$ cat src/rtl/xgmii_probe_rx_if.sv
// xgmii_probe_rx_if
//   64-bit XGMII receive bus, one byte lane per control bit.
//   master : the PHY/PCS side that drives the stream
//   slave  : the probe receiver that parses the stream
//   xgmii_rxd[63:0] : lane 0 = bits[7:0] = first byte on the wire
//   xgmii_rxc[7:0]  : 1 = lane carries a control character
interface xgmii_probe_rx_if;
  logic [63:0] xgmii_rxd;
  logic [7:0]  xgmii_rxc;

  modport master (output xgmii_rxd, output xgmii_rxc);
  modport slave  (input  xgmii_rxd, input  xgmii_rxc);
endinterface

$ cat src/rtl/xgmii_probe_rx.sv
// xgmii_probe_rx
//   Receives probe frames from an XGMII RX stream. It checks the IPv4/UDP
//   headers and the magic code and measures one-way latency against the
//   shared global_counter. It also counts probe packets and bytes per
//   one-second window.
// Ports
//   sys_clk, sys_rst_n : 156.25 MHz clock, asynchronous active-low reset
//   sec_oneshot        : one-cycle pulse that closes the counting window
//   global_counter     : free-running cycle counter shared with the sender
//   xgmii (slave)      : xgmii_rxd / xgmii_rxc receive bus
//   rx_pps             : probe frames in the last closed window
//   rx_throughput      : probe bytes (DA..FCS) in the last closed window
//   rx_latency         : latency of the latest probe, in sys_clk cycles
//   rx_ipv4_ip         : IPv4 source address of the latest probe
// Build option
//   RX_LATENCY_MAX_EN  : when defined, rx_latency holds the maximum latency
//                        of the last closed window instead.
`ifndef MAGIC_CODE
`define MAGIC_CODE 32'hC0DE_CAFE
`endif

module xgmii_probe_rx #(
  parameter logic [31:0] MAGIC_CODE = `MAGIC_CODE,
  parameter logic [15:0] UDP_PORT   = 16'd9,
  parameter int unsigned LAT_WIDTH  = 24
) (
  input  logic                 sys_clk,
  input  logic                 sys_rst_n,
  input  logic                 sec_oneshot,
  input  logic [31:0]          global_counter,
  xgmii_probe_rx_if.slave      xgmii,
  output logic [31:0]          rx_pps,
  output logic [31:0]          rx_throughput,
  output logic [LAT_WIDTH-1:0] rx_latency,
  output logic [31:0]          rx_ipv4_ip
);
  localparam logic [7:0] XG_START = 8'hFB;
  localparam logic [7:0] XG_TERM  = 8'hFD;

  typedef enum logic [1:0] {IDLE, FRAME, DROP} state_t;

  state_t               state_q, state_d;
  logic [7:0]           beat_q, beat_d;      // index of the beat now on the bus
  logic                 sat_q, sat_d;        // beat counter stuck at 255, so this is beat 256
  logic [15:0]          ts_hi_q, ts_hi_d;
  logic [31:0]          srcip_q, srcip_d;
  logic [LAT_WIDTH-1:0] lat_q, lat_d;
  logic [31:0]          pkt_cnt_q, pkt_cnt_d;
  logic [31:0]          byte_cnt_q, byte_cnt_d;
  logic [31:0]          rx_pps_q, rx_pps_d;
  logic [31:0]          rx_thr_q, rx_thr_d;
  logic [31:0]          rx_ip_q, rx_ip_d;
  logic [LAT_WIDTH-1:0] rx_lat_q, rx_lat_d;
`ifdef RX_LATENCY_MAX_EN
  logic [LAT_WIDTH-1:0] lat_max_q, lat_max_d;
`endif

  logic [7:0]           lane [8];
  logic [2:0]           ctl_k;
  logic                 ctl_any, ctl_fd, fd_any, is_start, field_ok, accept;
  logic [8:0]           eff_beat;
  logic [11:0]          frame_len;
  logic [31:0]          diff;
  logic [LAT_WIDTH-1:0] lat_now;
  logic [32:0]          byte_sum;

  always_comb begin
    for (int unsigned i = 0; i < 8; i++) lane[i] = xgmii.xgmii_rxd[8*i +: 8];
  end

  // ctl_k is the lowest control lane. fd_any is set when any control lane is a terminate.
  always_comb begin
    ctl_k  = '0;
    fd_any = 1'b0;
    for (int unsigned i = 8; i > 0; i--) if (xgmii.xgmii_rxc[i-1]) ctl_k = 3'(i - 1);
    for (int unsigned i = 0; i < 8; i++)
      if (xgmii.xgmii_rxc[i] && lane[i] == XG_TERM) fd_any = 1'b1;
  end

  assign is_start  = (xgmii.xgmii_rxc == 8'h01) && (lane[0] == XG_START);
  assign ctl_any   = |xgmii.xgmii_rxc;
  assign ctl_fd    = (lane[ctl_k] == XG_TERM);
  assign eff_beat  = sat_q ? 9'd256 : {1'b0, beat_q};
  assign frame_len = {eff_beat - 9'd1, 3'b000} + {9'd0, ctl_k};
  assign diff      = global_counter - {ts_hi_q, lane[0], lane[1]};
  assign lat_now   = (|diff[31:LAT_WIDTH]) ? '1 : diff[LAT_WIDTH-1:0];

  always_comb begin
    field_ok = 1'b1;
    if (!sat_q) begin
      case (beat_q)
        8'd2: field_ok = ({lane[4], lane[5]} == 16'h0800) && (lane[6] == 8'h45);
        8'd3: field_ok = (lane[7] == 8'h11);
        8'd5: field_ok = ({lane[4], lane[5]} == UDP_PORT);
        8'd6: field_ok = ({lane[2], lane[3], lane[4], lane[5]} == MAGIC_CODE);
        default: field_ok = 1'b1;
      endcase
    end
  end

  always_comb begin
    state_d    = state_q;
    beat_d     = beat_q;
    sat_d      = sat_q;
    ts_hi_d    = ts_hi_q;
    srcip_d    = srcip_q;
    lat_d      = lat_q;
    pkt_cnt_d  = pkt_cnt_q;
    byte_cnt_d = byte_cnt_q;
    rx_pps_d   = rx_pps_q;
    rx_thr_d   = rx_thr_q;
    rx_ip_d    = rx_ip_q;
    rx_lat_d   = rx_lat_q;
`ifdef RX_LATENCY_MAX_EN
    lat_max_d  = lat_max_q;
`endif
    accept     = 1'b0;
    byte_sum   = '0;

    if (is_start) begin
      // A start always wins, even mid-frame. Counting resumes at beat 1 on the next cycle.
      state_d = FRAME;
      beat_d  = 8'd1;
      sat_d   = 1'b0;
    end else begin
      case (state_q)
        FRAME: begin
          if (ctl_any) begin
            state_d = ctl_fd ? IDLE : DROP;
            accept  = ctl_fd && (eff_beat >= 9'd9) &&
                      (frame_len >= 12'd64) && (frame_len <= 12'd2040);
          end else if (!field_ok || sat_q) begin
            state_d = DROP;
          end else begin
            if (beat_q == 8'd4) srcip_d = {lane[2], lane[3], lane[4], lane[5]};
            if (beat_q == 8'd6) ts_hi_d = {lane[6], lane[7]};
            if (beat_q == 8'd7) lat_d   = lat_now;
            if (beat_q == 8'hFF) sat_d = 1'b1;
            else                 beat_d = beat_q + 8'd1;
          end
        end
        DROP:    if (fd_any) state_d = IDLE;
        default: state_d = IDLE;
      endcase
    end

    if (accept) begin
      rx_ip_d = srcip_q;
`ifndef RX_LATENCY_MAX_EN
      rx_lat_d = lat_q;
`endif
    end

    // On a window boundary the old counts are published, and a coinciding accept starts the new window.
    if (sec_oneshot) begin
      rx_pps_d   = pkt_cnt_q;
      rx_thr_d   = byte_cnt_q;
      pkt_cnt_d  = accept ? 32'd1 : '0;
      byte_cnt_d = accept ? {20'd0, frame_len} : '0;
`ifdef RX_LATENCY_MAX_EN
      rx_lat_d   = lat_max_q;
      lat_max_d  = accept ? lat_q : '0;
`endif
    end else if (accept) begin
      pkt_cnt_d  = (pkt_cnt_q == '1) ? '1 : pkt_cnt_q + 32'd1;
      byte_sum   = {1'b0, byte_cnt_q} + {21'd0, frame_len};
      byte_cnt_d = byte_sum[32] ? '1 : byte_sum[31:0];
`ifdef RX_LATENCY_MAX_EN
      if (lat_q > lat_max_q) lat_max_d = lat_q;
`endif
    end
  end

  always_ff @(posedge sys_clk or negedge sys_rst_n) begin
    if (!sys_rst_n) begin
      state_q    <= IDLE;
      beat_q     <= '0;
      sat_q      <= 1'b0;
      ts_hi_q    <= '0;
      srcip_q    <= '0;
      lat_q      <= '0;
      pkt_cnt_q  <= '0;
      byte_cnt_q <= '0;
      rx_pps_q   <= '0;
      rx_thr_q   <= '0;
      rx_ip_q    <= '0;
      rx_lat_q   <= '0;
`ifdef RX_LATENCY_MAX_EN
      lat_max_q  <= '0;
`endif
    end else begin
      state_q    <= state_d;
      beat_q     <= beat_d;
      sat_q      <= sat_d;
      ts_hi_q    <= ts_hi_d;
      srcip_q    <= srcip_d;
      lat_q      <= lat_d;
      pkt_cnt_q  <= pkt_cnt_d;
      byte_cnt_q <= byte_cnt_d;
      rx_pps_q   <= rx_pps_d;
      rx_thr_q   <= rx_thr_d;
      rx_ip_q    <= rx_ip_d;
      rx_lat_q   <= rx_lat_d;
`ifdef RX_LATENCY_MAX_EN
      lat_max_q  <= lat_max_d;
`endif
    end
  end

  assign rx_pps        = rx_pps_q;
  assign rx_throughput = rx_thr_q;
  assign rx_latency    = rx_lat_q;
  assign rx_ipv4_ip    = rx_ip_q;
endmodule

$ cat src/flat_wrapper.sv
// flat-port wrapper written by rule: the top's interface ports become plain ports
module xgmii_probe_rx_flat 
#(
  parameter logic [31:0] MAGIC_CODE = `MAGIC_CODE,
  parameter logic [15:0] UDP_PORT   = 16'd9,
  parameter int unsigned LAT_WIDTH  = 24
)
  (sys_clk, sys_rst_n, sec_oneshot, global_counter, rx_pps, rx_throughput, rx_latency, rx_ipv4_ip, xgmii_xgmii_rxd, xgmii_xgmii_rxc);
  xgmii_probe_rx_if xgmii_i ();
  input  logic sys_clk;
  input  logic sys_rst_n;
  input  logic sec_oneshot;
  input  logic [31:0] global_counter;
  output logic [31:0] rx_pps;
  output logic [31:0] rx_throughput;
  output logic [LAT_WIDTH-1:0] rx_latency;
  output logic [31:0] rx_ipv4_ip;
  input wire logic [$bits(xgmii_i.xgmii_rxd)-1:0] xgmii_xgmii_rxd;
  input wire logic [$bits(xgmii_i.xgmii_rxc)-1:0] xgmii_xgmii_rxc;
  assign xgmii_i.xgmii_rxd = xgmii_xgmii_rxd;
  assign xgmii_i.xgmii_rxc = xgmii_xgmii_rxc;
  xgmii_probe_rx #(.MAGIC_CODE(MAGIC_CODE), .UDP_PORT(UDP_PORT), .LAT_WIDTH(LAT_WIDTH)) u_core (.sys_clk(sys_clk), .sys_rst_n(sys_rst_n), .sec_oneshot(sec_oneshot), .global_counter(global_counter), .xgmii(xgmii_i), .rx_pps(rx_pps), .rx_throughput(rx_throughput), .rx_latency(rx_latency), .rx_ipv4_ip(rx_ipv4_ip));
endmodule
$ cat config.mk
export PLATFORM = ihp-sg13g2
export DESIGN_NAME = xgmii_probe_rx_flat
export DESIGN_NICKNAME = d
export VERILOG_FILES = /design/src/rtl/xgmii_probe_rx_if.sv /design/src/rtl/xgmii_probe_rx.sv /design/src/flat_wrapper.sv
export SDC_FILE = /design/constraint.sdc
export NUM_CORES = 1
export LEC_CHECK = 0
export ABC_AREA = 1
export BUFFER_PORTS_ARGS = -buffer_cell sg13g2_buf_2
export CAP_MARGIN = 30
export CORE_MARGIN = 24
export CORE_UTILIZATION = 30
export DETAILED_ROUTE_END_ITERATION = 7
export GPL_ROUTABILITY_DRIVEN = 1
export GPL_TIMING_DRIVEN = 1
export SLEW_MARGIN = 15
export SYNTH_ARGS = -nofsm -noshare
export SYNTH_HDL_FRONTEND = slang
export SYNTH_SLANG_ARGS = --single-unit
$ cat constraint.sdc
create_clock -name sys_clk -period 3.4 [get_ports sys_clk]
set_input_delay 0.51 -clock sys_clk [delete_from_list [all_inputs] [get_ports sys_clk]]
set_output_delay 0.51 -clock sys_clk [all_outputs]
set_load 0.005 [all_outputs]
==> impl_summary.md, run 1 <==
Run status
The run finished, with violations left. The final reports fail on setup timing.

Placed design
In this run, placement finished with an instance count of 2070. The port buffer count is 226. The sum of net half-perimeters after detailed placement is 48.7 mm. The setup slack after placement is -0.0435 ns. The routability congestion estimate from global placement is 0.522.

Yosys
The fraction of the mapped netlist area in simple logic gates is 0.247. The sequential area share after synthesis is 0.507. The compound-gate portion of the synthesized area is 0.109. The most common cell in the synthesized netlist is sg13g2_nand2_1. Counting every instance in the synthesized netlist gives 1765. The mux cell area share after synthesis is 0.0324. The number of register bits inferred by synthesis is 267. Of the post-synthesis cell area, the dominant cell type holds 0.507. By count the netlist is led by sg13g2_nand2_1, sg13g2_dfrbpq_1, sg13g2_inv_1. For this run, the leading register cell type out of synthesis is sg13g2_dfrbpq_1. The summed instance area of the synthesized netlist is 25800 um^2. The cell type with the highest aggregate area in the netlist is sg13g2_dfrbpq_1.

The number of different library cells used by synthesis comes to 31. After synthesis, the largest family of logic cells by area is simple AND/OR/NAND/NOR gates. The number of nets in the synthesized netlist is 1872.

By area the synthesized netlist is led by sg13g2_dfrbpq_1, sg13g2_nand2_1, sg13g2_a21oi_1, sg13g2_inv_1, sg13g2_o21ai_1. The post-synthesis area per instance is 14.6 um^2. Of the total synthesized cell area, the portion taken by XOR and XNOR cells is 0.0248. The total of warnings raised by yosys is 1.

Die
In this run the horizontal extent of the chip is 341 um. The chip height is 341 um. After floorplanning, the core was sized to cover 84100 um^2.

The number of core rows is 76. 227 I/O pins were placed. The floorplan die area is 116000 um^2. The flow inserted 0 tap cells. The initial core utilization is 0.307.

Critical path
The type of the setup path with the least slack is reg2reg. The worst-path cell with the longest stage delay is sg13g2_dfrbpq_2. The worst setup path is launched from a register. On the worst path, the slowest cell contributes a delay of 0.19 ns. STA puts the critical path data arrival time at 3.58 ns. The critical path startpoint is u_core.pkt_cnt_q[0].

The worst setup path is captured at a register. The number of buffers and inverters on the critical path is 36. The most numerous cell on the critical path is sg13g2_buf_1.

The reg-to-reg critical path startpoint is u_core.pkt_cnt_q[0]. In this run the worst path has a maximum fanout of 3. The family with the most delay on the worst path is buffers and inverters.

STA puts the critical path data required time at 3.53 ns.

Worst hold path
In this run the worst hold path is classified as reg2reg. The worst min-delay path startpoint is u_core.rx_latency[7].

Detailed routing
For this block, the initial DRC count from the detailed router was 644. The via-per-instance ratio is 5.85. After detailed routing, the number of remaining DRC violations is 0. The first detailed-routing pass ran for 4 iterations. The final wirelength is 63.1 mm. The post-route antenna net violation count is 0. The per-cell routed wire length is 27.5 um. For this block, the via count after detailed routing is 13400.

Global routing
For this run, the total global-route usage over all layers was measured as 0.0656. The first global-routing pass estimated 89.6 mm of wire. The number of global-route vias before repair is 12800. The pin count of the biggest net entering global routing is 9. The residual overflow from global routing is 0. The initial antenna violation count is 0.

Power
Dividing total power by cell area gives a power density of 245 nW/um^2. The analysis attributes to cell leakage a power of 3420 nW. The maximum vdd drop is 0.00598 V.

STA
The total count of max-transition violations in the final report is 0. The post-route minimum period is 3.44 ns. Of the available clock period, the critical path in the final layout requires 1.01.

The setup skew after layout is 0.00582 ns. The number of max-fanout violations in the final report came to 0. The accumulated negative setup slack is -0.0450 ns. The measured slew at the worst slew-check pin is 0.514 ns. Static timing analysis puts the maximum clock frequency at 290 MHz. The setup slack after layout is -0.0450 ns.

The hold violation count in the final report is 0. The worst slew slack as a fraction of its limit is 0.795. Setup repair after global routing could not meet its margin everywhere.

The count of final setup violators is 1.

Clock network
The clock sink total is 267. The clock passes through at most 3 buffers. The later-pin clock latency in the skew report is 0.27 ns. The clock input transition at the sequential cells of the worst setup and hold paths is 0.03 ns.

Clock tree synthesis inserted a total of 43 buffers. The clock tree from TritonCTS is built. In this run the clock root is driven by a sg13g2_buf_16. The number of H-tree branching levels is 3.

Layout
The area used by multi-input combinational logic is 10800 um^2. The count of antenna diodes in the layout is 0. The final core utilization is 0.383. The number of cells in the finished layout apart from fillers is 2293. The filler cell count in the final layout is 5353.

In the final design database the tool counted 2395 nets. The ratio of cells with drive above 1 in the final layout is 0.171. The area used by sequential logic in the layout is 13100 um^2. The area growth from synthesis to layout is 24.7%.

Flow run
The tool flagged a number of max-cap violations equal to 0.
[worst min-delay path, cell delays in order, from the launching register on]
cell	delay (ns)
sg13g2_dfrbpq_1	0.17
sg13g2_nand2_1	0.04
sg13g2_o21ai_1	0.04
[sequential cells by signal, indices dropped and copies added, names as in the netlist]
register and count:
u_core.byte_cnt_q 32, u_core.pkt_cnt_q 32, u_core.rx_ipv4_ip 32, u_core.rx_pps 32, u_core.rx_throughput 32, u_core.srcip_q 32, u_core.lat_q 24, u_core.rx_latency 24
u_core.ts_hi_q 16, u_core.beat_q 8, u_core.state_q 2, u_core.sat_q 1
[final timing paths]
path                                   endpoint  slack, ns  cells after the start
min reg2reg                u_core.rx_latency[7]       0.29                      2
min                        u_core.rx_latency[7]       0.29                      2
max in group asynchronous  u_core.pkt_cnt_q[25]       1.86                      5
max reg2reg                u_core.pkt_cnt_q[11]      -0.04                     49
max                        u_core.pkt_cnt_q[11]      -0.04                     49
min in group asynchronous     u_core.srcip_q[4]       0.67                      2
[timing repair]
action                     in CTS  in global routing
pin swaps                       0                 19
setup endpoints to repair       2                 58
hold buffers                    0                  0
gates cloned                    0                  0
setup buffers                   0                175
resized for setup               1                 49
[per-stage QoR]
step / hold slack, ns / total power [mW] / area, um^2
floorplan: 0.268 / 4.51 / 25800
global placement: 0.278 / 4.74 / 28400
detailed placement: 0.281 / 4.74 / 28400
CTS: 0.289 / 7.90 / 30600
global route: 0.301 / 8.08 / 32200
finish: 0.287 / 7.87 / 32200
[report_power, final]
group | internal, mW | switching [mW]
combinational | 0.162 | 0.234
clock | 2.14 | 1.02
sequential | 4.29 | 0.0283
total | 6.59 | 1.28
[layout make-up]
cell class,count,area share
flip-flops and latches,267,0.407
multi-input cells,1173,0.336
repair buffers,547,0.143
clock buffers,50,0.0705
inverters,256,0.0444
[cell families after synthesis]
family | count (synthesis)
AO/OA/AOI/OAI | 304
XOR/XNOR | 44
buffers and inverters | 325
flip-flops | 267
multiplexers | 46
AND/OR/NAND/NOR | 779
[cells in the final DEF (no fill, tap or decap), drive strengths merged, types with 5 or more instances in the layout]
master | Yosys | final
nand3 | 46 | 46
nor2b | 40 | 40
nand2 | 356 | 356
xnor2 | 38 | 38
nor4 | 18 | 18
a21oi | 154 | 154
xor2 | 6 | 6
buf | 69 | 597
mux2 | 46 | 46
inv | 256 | 256
nand4 | 20 | 20
a21o | 5 | 5
a22oi | 9 | 9
nand3b | 12 | 12
nor2 | 187 | 187
dfrbpq | 267 | 267
o21ai | 134 | 134
nor3 | 52 | 52
nand2b | 43 | 43
[routing by layer]
| layer | vias up | share of wire | wire [um] | track usage |
|---|---|---|---|---|
| Metal5 | - | 0 | 0 | 0 |
| Metal1 | 6919 | - | - | - |
| Metal2 | 6121 | 0.54 | 33800 | 0.163 |
| Metal3 | 369 | 0.41 | 26100 | 0.102 |
| Metal4 | 2 | 0.050 | 3190 | 0.00381 |
No activity file was read; power rests on OpenSTA's default activity.
==> run 2, diff against run 1 <==
--- a/config.mk
+++ b/config.mk
@@ -9,10 +9,11 @@
 export BUFFER_PORTS_ARGS = -buffer_cell sg13g2_buf_2
 export CAP_MARGIN = 30
 export CORE_MARGIN = 24
-export CORE_UTILIZATION = 30
+export CORE_UTILIZATION = 58
 export DETAILED_ROUTE_END_ITERATION = 7
 export GPL_ROUTABILITY_DRIVEN = 1
 export GPL_TIMING_DRIVEN = 1
+export PLACE_DENSITY = 0.83
 export SLEW_MARGIN = 15
 export SYNTH_ARGS = -nofsm -noshare
 export SYNTH_HDL_FRONTEND = slang
==> run 2 against run 1 <==
Clock power shrank 8.2%; global-route usage grew 3.7 points; via count grew 0.11%; the run still ends with setup timing unresolved; sequential share of layout area grew 1.0 points; largest power group unchanged; non-clock buffer count shrank 56; die area shrank 42%; critical path depth is the same; critical path type unchanged; wire length shrank 9.3%.
==> impl_summary.md, run 2 (same netlist as run 1, synthesis figures left out) <==
Detailed routing
The total Metal4 wirelength after detailed routing came to 3.21 mm (+0.66%). The via-per-instance ratio came to 6.00 (+2.6%). Signal routing reaches up to Metal5.

The post-route antenna net violation count came to 0 (unchanged). The Metal2 wire length is 30.2 mm (-11%). The overall via count from detail_route came to 13400 (+0.11%). The initial detailed-routing violation count is 813 (+26%). The length of routed Metal3 wiring was 23.8 mm (-9.0%). The number of search-and-repair iterations in the first detailed-routing pass is 5 (+1). The final wirelength was 57.2 mm (-9.3%). The per-cell routed wire length is 25.6 um (-7.1%). The post-detailed-route DRC marker count was 0 (unchanged).

Clock network
In this run the clock root is driven by a sg13g2_buf_8. TritonCTS built the clock tree. The number of clock buffers inserted by TritonCTS is 43 (unchanged). The later-pin clock latency in the skew report is 0.31 ns (+0.04 ns). The clock tree buffer depth is 3 (unchanged).

The clock input transition at the sequential cells of the worst setup and hold paths is 0.03 ns (about the same). The number of H-tree branching levels is 3 (unchanged). The clock sink total came to 267 (unchanged).

The hold buffer count at CTS was 0 (unchanged).

Global routing
The number of global-route vias before repair was 12300 (-3.5%). The initial antenna violation count is 0 (unchanged). The pin count of the biggest net entering global routing is 9 (unchanged). The residual overflow from global routing came to 0 (unchanged). The overall track demand over capacity in global routing is 0.103 (+0.0374). The first-pass GRT wire length is 81.8 mm (-8.7%).

Placed design
The number of instances in the placed design is 2057 (-0.63%). The routability congestion estimate from global placement is 0.556 (+6.6%). The sum of net half-perimeters after detailed placement is 42.6 mm (-13%). The port buffer count came to 226 (unchanged).

Critical path
The endpoint of the worst setup timing path is u_core.pkt_cnt_q[10]. The number of cell instances on the worst register-to-register path is 49 (unchanged). The minimum setup slack among reg-to-reg paths is -0.15 ns (-0.10 ns).

STA classifies the critical path endpoint as a register. On the critical path, the stage with the largest delay is an instance of sg13g2_dfrbpq_2. The worst setup path is of the reg2reg kind.

The peak fanout along the critical path is 3 (unchanged). The arrival time at the worst endpoint is 3.70 ns (+0.12 ns). The most numerous cell on the critical path is sg13g2_buf_1.

In this run the worst setup path begins at u_core.pkt_cnt_q[0]. The reg-to-reg critical path startpoint is u_core.pkt_cnt_q[0]. The worst setup path is launched from a register. The worst register-to-register path ends at u_core.pkt_cnt_q[10].

The stage delay of the slowest cell on the critical path came to 0.19 ns (about the same). The required time of the critical path is 3.55 ns (+0.02 ns).

Die
The number of core rows is 55 (-28%). The floorplan die area was 67000 um^2 (-42%). The initial core utilization is 0.589 (+0.282). The number of tap cells added at floorplan is 0 (unchanged).

The chip height was 259 um (-24%). The core box area was 43800 um^2 (-48%). The die extent in x came to 259 um (-24%).

The number of placed I/O pins came to 227 (unchanged).

Layout
The number of nets in the finished design is 2339 (-2.3%). Compared with the post-synthesis result, the final layout area differs by 21.7%. The count of antenna diodes in the layout came to 0 (unchanged). The number of cells in the finished layout apart from fillers was 2237 (-2.4%).

In the layout the commonest cells are sg13g2_nand2_1, sg13g2_dfrbpq_1, sg13g2_buf_1. The filler cell count in the final layout is 1937 (-64%). The leading cell type in the layout, fill and taps excluded is sg13g2_nand2_1. The ratio of cells with drive above 1 in the final layout is 0.165 (-0.00645).

STA
The fraction of the cycle the final worst path needs is 1.04 (+0.0305). The highest clock rate is 282 MHz (-2.9%). The final-layout worst hold slack is 0.289 ns (+0.00187 ns).

The number of max-fanout violations in the final report was 0 (unchanged). The worst slew slack as a fraction of its limit is 0.796 (+0.00133). The hold violation count in the final report is 0 (unchanged). The setup slack after layout is -0.149 ns (-0.104 ns). The setup skew after layout is 0.0175 ns (+0.0117 ns).

The post-route minimum period is 3.55 ns (+0.104 ns). The measured slew at the worst slew-check pin is 0.511 ns (-0.00332 ns). The count of final setup violators is 15 (+14). Setup repair after global routing could not meet its margin everywhere. The total count of max-transition violations in the final report was 0 (unchanged).

Power
The cell area power density was 242 nW/um^2 (-1.1%). The leakage power total came to 1000 nW (-71%). The maximum vdd drop is 0.00486 V (-19%).

Worst hold path
In this run the worst hold path is classified as reg2reg.

Run status
The checks that failed: setup timing. The run finished, with violations left.

Flow run
The number of violations of the max-capacitance limit is 0 (unchanged).
run 2: final cells by class:
cell class | count | area [um^2] | area share
flip-flops and latches | 267 | 13100 | 0.417
multi-input cells | 1173 | 10700 | 0.341
inverters | 256 | 1420 | 0.0454
clock buffers | 50 | 2070 | 0.0660
repair buffers | 491 | 4090 | 0.130
run 2: through the flow:
step | power, mW | util | setup WS, ns | instance area, um^2 | TNS, ns
after floorplan | 4.51 | - | 0.337 | 25800 | 0
after global placement | 4.71 | 0.644 | 0.102 | 28200 | 0
after detailed placement | 4.73 | 0.644 | -0.0318 | 28200 | -0.244
after CTS | 7.59 | 0.692 | 0.0534 | 30300 | 0
after global routing | 7.76 | 0.717 | -0.362 | 31400 | -8.06
final | 7.59 | 0.717 | -0.149 | 31400 | -0.507
run 2: power breakdown:
part	internal [mW]	switching (mW)	total, mW
sequential	4.29	0.0264	4.31
clock	1.94	0.958	2.90
combinational	0.157	0.226	0.383
run 2: worst min-delay path by stage:
stage	from	end	depth (start not counted)
final	u_core.rx_latency[9]	u_core.rx_latency[9]	2
after CTS	u_core.pkt_cnt_q[7]	u_core.pkt_cnt_q[7]	2
after detailed placement	u_core.srcip_q[26]	u_core.srcip_q[26]	2
after floorplan	u_core.srcip_q[0]	u_core.srcip_q[0]	2
after global placement	u_core.pkt_cnt_q[2]	u_core.pkt_cnt_q[2]	2
after global routing	u_core.srcip_q[27]	u_core.srcip_q[27]	2
run 2: worst max-delay path, delay by kind of cell, from the launching register on:
family / cells / cell delay (ns)
compound gates: 2 / 0.22
simple gates: 10 / 0.62
flops: 1 / 0.19
buf+inv: 37 / 2.34
run 2: layer usage:
layer / vias to the layer above / track usage
Metal1: 6796 / -
Metal2: 6135 / 0.263
Metal3: 491 / 0.158
Metal4: 4 / 0.00235
Metal5: - / 0
run 2: timing repair:
action | in CTS | in global routing
gates resized for setup | 0 | 30
setup buffers | 0 | 131
setup endpoints to repair | 0 | 79
==> run 3, diff against run 2 <==
--- a/config.mk
+++ b/config.mk
@@ -8,12 +8,14 @@
 export ABC_AREA = 1
 export BUFFER_PORTS_ARGS = -buffer_cell sg13g2_buf_2
 export CAP_MARGIN = 30
+export CELL_PAD_IN_SITES_DETAIL_PLACEMENT = 2
+export CELL_PAD_IN_SITES_GLOBAL_PLACEMENT = 2
 export CORE_MARGIN = 24
-export CORE_UTILIZATION = 58
+export CORE_UTILIZATION = 37
 export DETAILED_ROUTE_END_ITERATION = 7
 export GPL_ROUTABILITY_DRIVEN = 1
 export GPL_TIMING_DRIVEN = 1
-export PLACE_DENSITY = 0.83
+export PLACE_DENSITY_LB_ADDON = 0.1
 export SLEW_MARGIN = 15
 export SYNTH_ARGS = -nofsm -noshare
 export SYNTH_HDL_FRONTEND = slang
==> run 3 against run 2 <==
The run still ends with setup timing unresolved; clock power increased by 2%; utilization decreased by 26 points; setup slack better by 0.14 ns; sequential share of layout area shrank 0.45 points; hold slack lost 0.0032 ns; clock skew fell by 0.0046 ns; critical path type unchanged; critical endpoint is now u_core.pkt_cnt_q[16]; largest cell class unchanged.
==> impl_summary.md, run 3 (same netlist as run 1, synthesis figures left out) <==
Global routing
The residual overflow from global routing is 0 (unchanged). The overall track demand over capacity in global routing is 0.0866 (-0.0164). The first-pass GRT wire length is 100 mm (+22%). The pin count of the biggest net entering global routing is 9 (unchanged). The number of global-route vias before repair is 14200 (+15%).

The initial antenna violation count is 0 (unchanged).

STA
The hold violation count in the final report was 0 (unchanged). The total count of max-transition violations in the final report came to 0 (unchanged). The setup skew after layout is 0.0130 ns (-0.00458 ns). Setup repair after global routing could not meet its margin everywhere. The final-layout worst hold slack is 0.286 ns (-0.00316 ns). The setup slack after layout is -0.00393 ns (+0.145 ns). The highest clock rate was 294 MHz (+4.2%). The worst slew slack as a fraction of its limit was 0.818 (+0.0219). The number of max-fanout violations in the final report is 0 (unchanged).

The measured slew at the worst slew-check pin is 0.456 ns (-0.0548 ns). The count of final setup violators is 1 (-14). The post-route minimum period is 3.40 ns (-0.145 ns).

The fraction of the cycle the final worst path needs is 1.00 (-0.0425).

Die
The number of tap cells added at floorplan came to 0 (unchanged). The number of placed I/O pins came to 227 (unchanged). The die extent in x was 312 um (+21%).

The initial core utilization is 0.375 (-0.214). The chip height is 312 um (+21%). The floorplan die area was 97400 um^2 (+45%).

The number of core rows is 69 (+25%). The core box area is 68900 um^2 (+57%).

Clock network
The number of H-tree branching levels is 3 (unchanged). The clock input transition at the sequential cells of the worst setup and hold paths is 0.03 ns (about the same). The clock sink total is 267 (unchanged).

Clock tree synthesis selected as its root buffer the cell sg13g2_buf_8. The number of clock buffers inserted by TritonCTS was 43 (unchanged). The later-pin clock latency in the skew report is 0.33 ns (+0.02 ns). The clock tree from TritonCTS is built. The clock tree buffer depth is 3 (unchanged).

Detailed routing
The per-cell routed wire length is 30.2 um (+18%). The initial detailed-routing violation count is 498 (-39%). The overall via count from detail_route is 12900 (-3.8%). The number of search-and-repair iterations in the first detailed-routing pass is 4 (-1).

The post-route antenna net violation count is 0 (unchanged). The final wirelength is 67.4 mm (+18%). The via-per-instance ratio is 5.79 (-3.5%). The post-detailed-route DRC marker count is 0 (unchanged).

Layout
The number of nets in the finished design is 2332 (-0.30%). Compared with the post-synthesis result, the final layout area differs by 23.0%. The area used by multi-input combinational logic was 10900 um^2 (+1.8%).

The count of antenna diodes in the layout is 0 (unchanged). The post-route cell area is 31700 um^2 (+1.1%). The leading cell type in the layout, fill and taps excluded is sg13g2_nand2_1. The library cells used most frequently in the layout, excluding fill and tap cells, are sg13g2_nand2_1, sg13g2_dfrbpq_1, sg13g2_buf_2. The area used by sequential logic in the layout is 13100 um^2 (unchanged). The ratio of cells with drive above 1 in the final layout came to 0.190 (+0.0252).

The filler cell count in the final layout is 4599 (+140%).

Power
The power dissipated by switching net loads was 1.28 mW (+6.1%). The cell-internal power was 6.39 mW (+0.17%). The combinational cell fraction of total power is 0.054 (+0.004).

The cell area power density came to 242 nW/um^2 (about the same). The switching part of the total came to 0.167 (+0.00785). The post-route total power is 7.68 mW (+1.1%). The leakage power total is 2440 nW (+140%). The maximum vdd drop is 0.0116 V (+140%).

The part of the power in registers is 0.562 (-0.006). The share of total power in the clock network is 0.384 (+0.003).

Critical path
The peak fanout along the critical path is 3 (unchanged). The count of buffering cells on the critical path with inverters included came to 34 (-8.1%). The most numerous cell on the critical path is sg13g2_buf_1.

The nature of the critical path endpoint is a register. The family with the most delay on the worst path is buffers and inverters. The critical path is of the reg2reg type. The worst setup path is launched from a register. The number of cell instances on the worst register-to-register path was 52 (+6.1%).

The required time of the critical path is 3.59 ns (+0.04 ns). The arrival time at the worst endpoint was 3.60 ns (-0.10 ns). The number of cells on the critical path is 52 (+6.1%).

The worst-path cell with the longest stage delay is sg13g2_dfrbpq_2. The stage delay of the slowest cell on the critical path is 0.19 ns (about the same).

Worst hold path
The class of the most critical hold timing path is reg2reg. The cell depth of the worst min-delay path was 2 (unchanged).

Run status
The final reports fail on setup timing. The run finished, with violations left.

Placed design
The setup slack after placement was -0.218 ns (-0.186 ns). The sum of net half-perimeters after detailed placement is 52.6 mm (+23%). The routability congestion estimate from global placement came to 0.563 (+1.3%). The placed instance area came to 28600 um^2 (+1.1%). The port buffer count is 226 (unchanged).

Flow run
The number of violations of the max-capacitance limit is 0 (unchanged).
## run 3: tightest hold or removal path: cells and delay by family, from the launching register on
family / cells / cell delay (ns)
DFF: 1 / 0.17
AOI/OAI and AO/OA: 1 / 0.04
and+or+nand+nor: 1 / 0.04
## run 3: cell type report
class / count / share of cell area
clock buffer: 50 / 0.0653
inverter: 256 / 0.0449
sequential: 267 / 0.412
timing repair buffer: 484 / 0.134
multi-input combinational: 1173 / 0.344
## run 3: path summary, 6_finish.rpt
check                                      endpoint  slack (ns)            startpoint
max                            u_core.pkt_cnt_q[16]      -0.004   u_core.pkt_cnt_q[0]
min                            u_core.rx_latency[2]        0.29  u_core.rx_latency[2]
max reg2reg                    u_core.pkt_cnt_q[16]      -0.004   u_core.pkt_cnt_q[0]
min reg2reg                    u_core.rx_latency[2]        0.29  u_core.rx_latency[2]
max in group asynchronous      u_core.pkt_cnt_q[22]        1.94             sys_rst_n
min in group asynchronous  u_core.rx_throughput[16]        0.49             sys_rst_n
## run 3: through the flow
| step | util | setup TNS, ns | std cells |
|---|---|---|---|
| after floorplan | - | 0 | 1765 |
| after global placement | 0.415 | 0 | 2094 |
| after detailed placement | 0.415 | -4.24 | 2094 |
| after CTS | 0.446 | 0 | 2147 |
| after global routing | 0.461 | -7.52 | 2230 |
| final | 0.461 | -0.00393 | 2230 |
## run 3: per-layer routing
layer	share of wire	wire, um	GRT usage
Metal2	0.52	35000	0.205
Metal5	0	0	0
Metal3	0.46	31200	0.146
Metal4	0.018	1210	0.0000871
## run 3: power groups by stage
stage | combinational (mW) | sequential [mW] | clock (mW)
final | 0.414 | 4.31 | 2.95
after global routing | 0.468 | 4.32 | 3.11
after CTS | 0.411 | 4.31 | 2.98
after detailed placement | 0.407 | 4.35 | 0
after global placement | 0.396 | 4.34 | 0
after floorplan | 0.169 | 4.35 | 0
## run 3: timing repair
item                       in CTS  in global routing
hold buffers                    0                  0
setup endpoints to repair      20                 70
gates resized for setup         4                 75
pin swaps                       1                 25
setup buffers                   3                 86
gates cloned                    0                  0
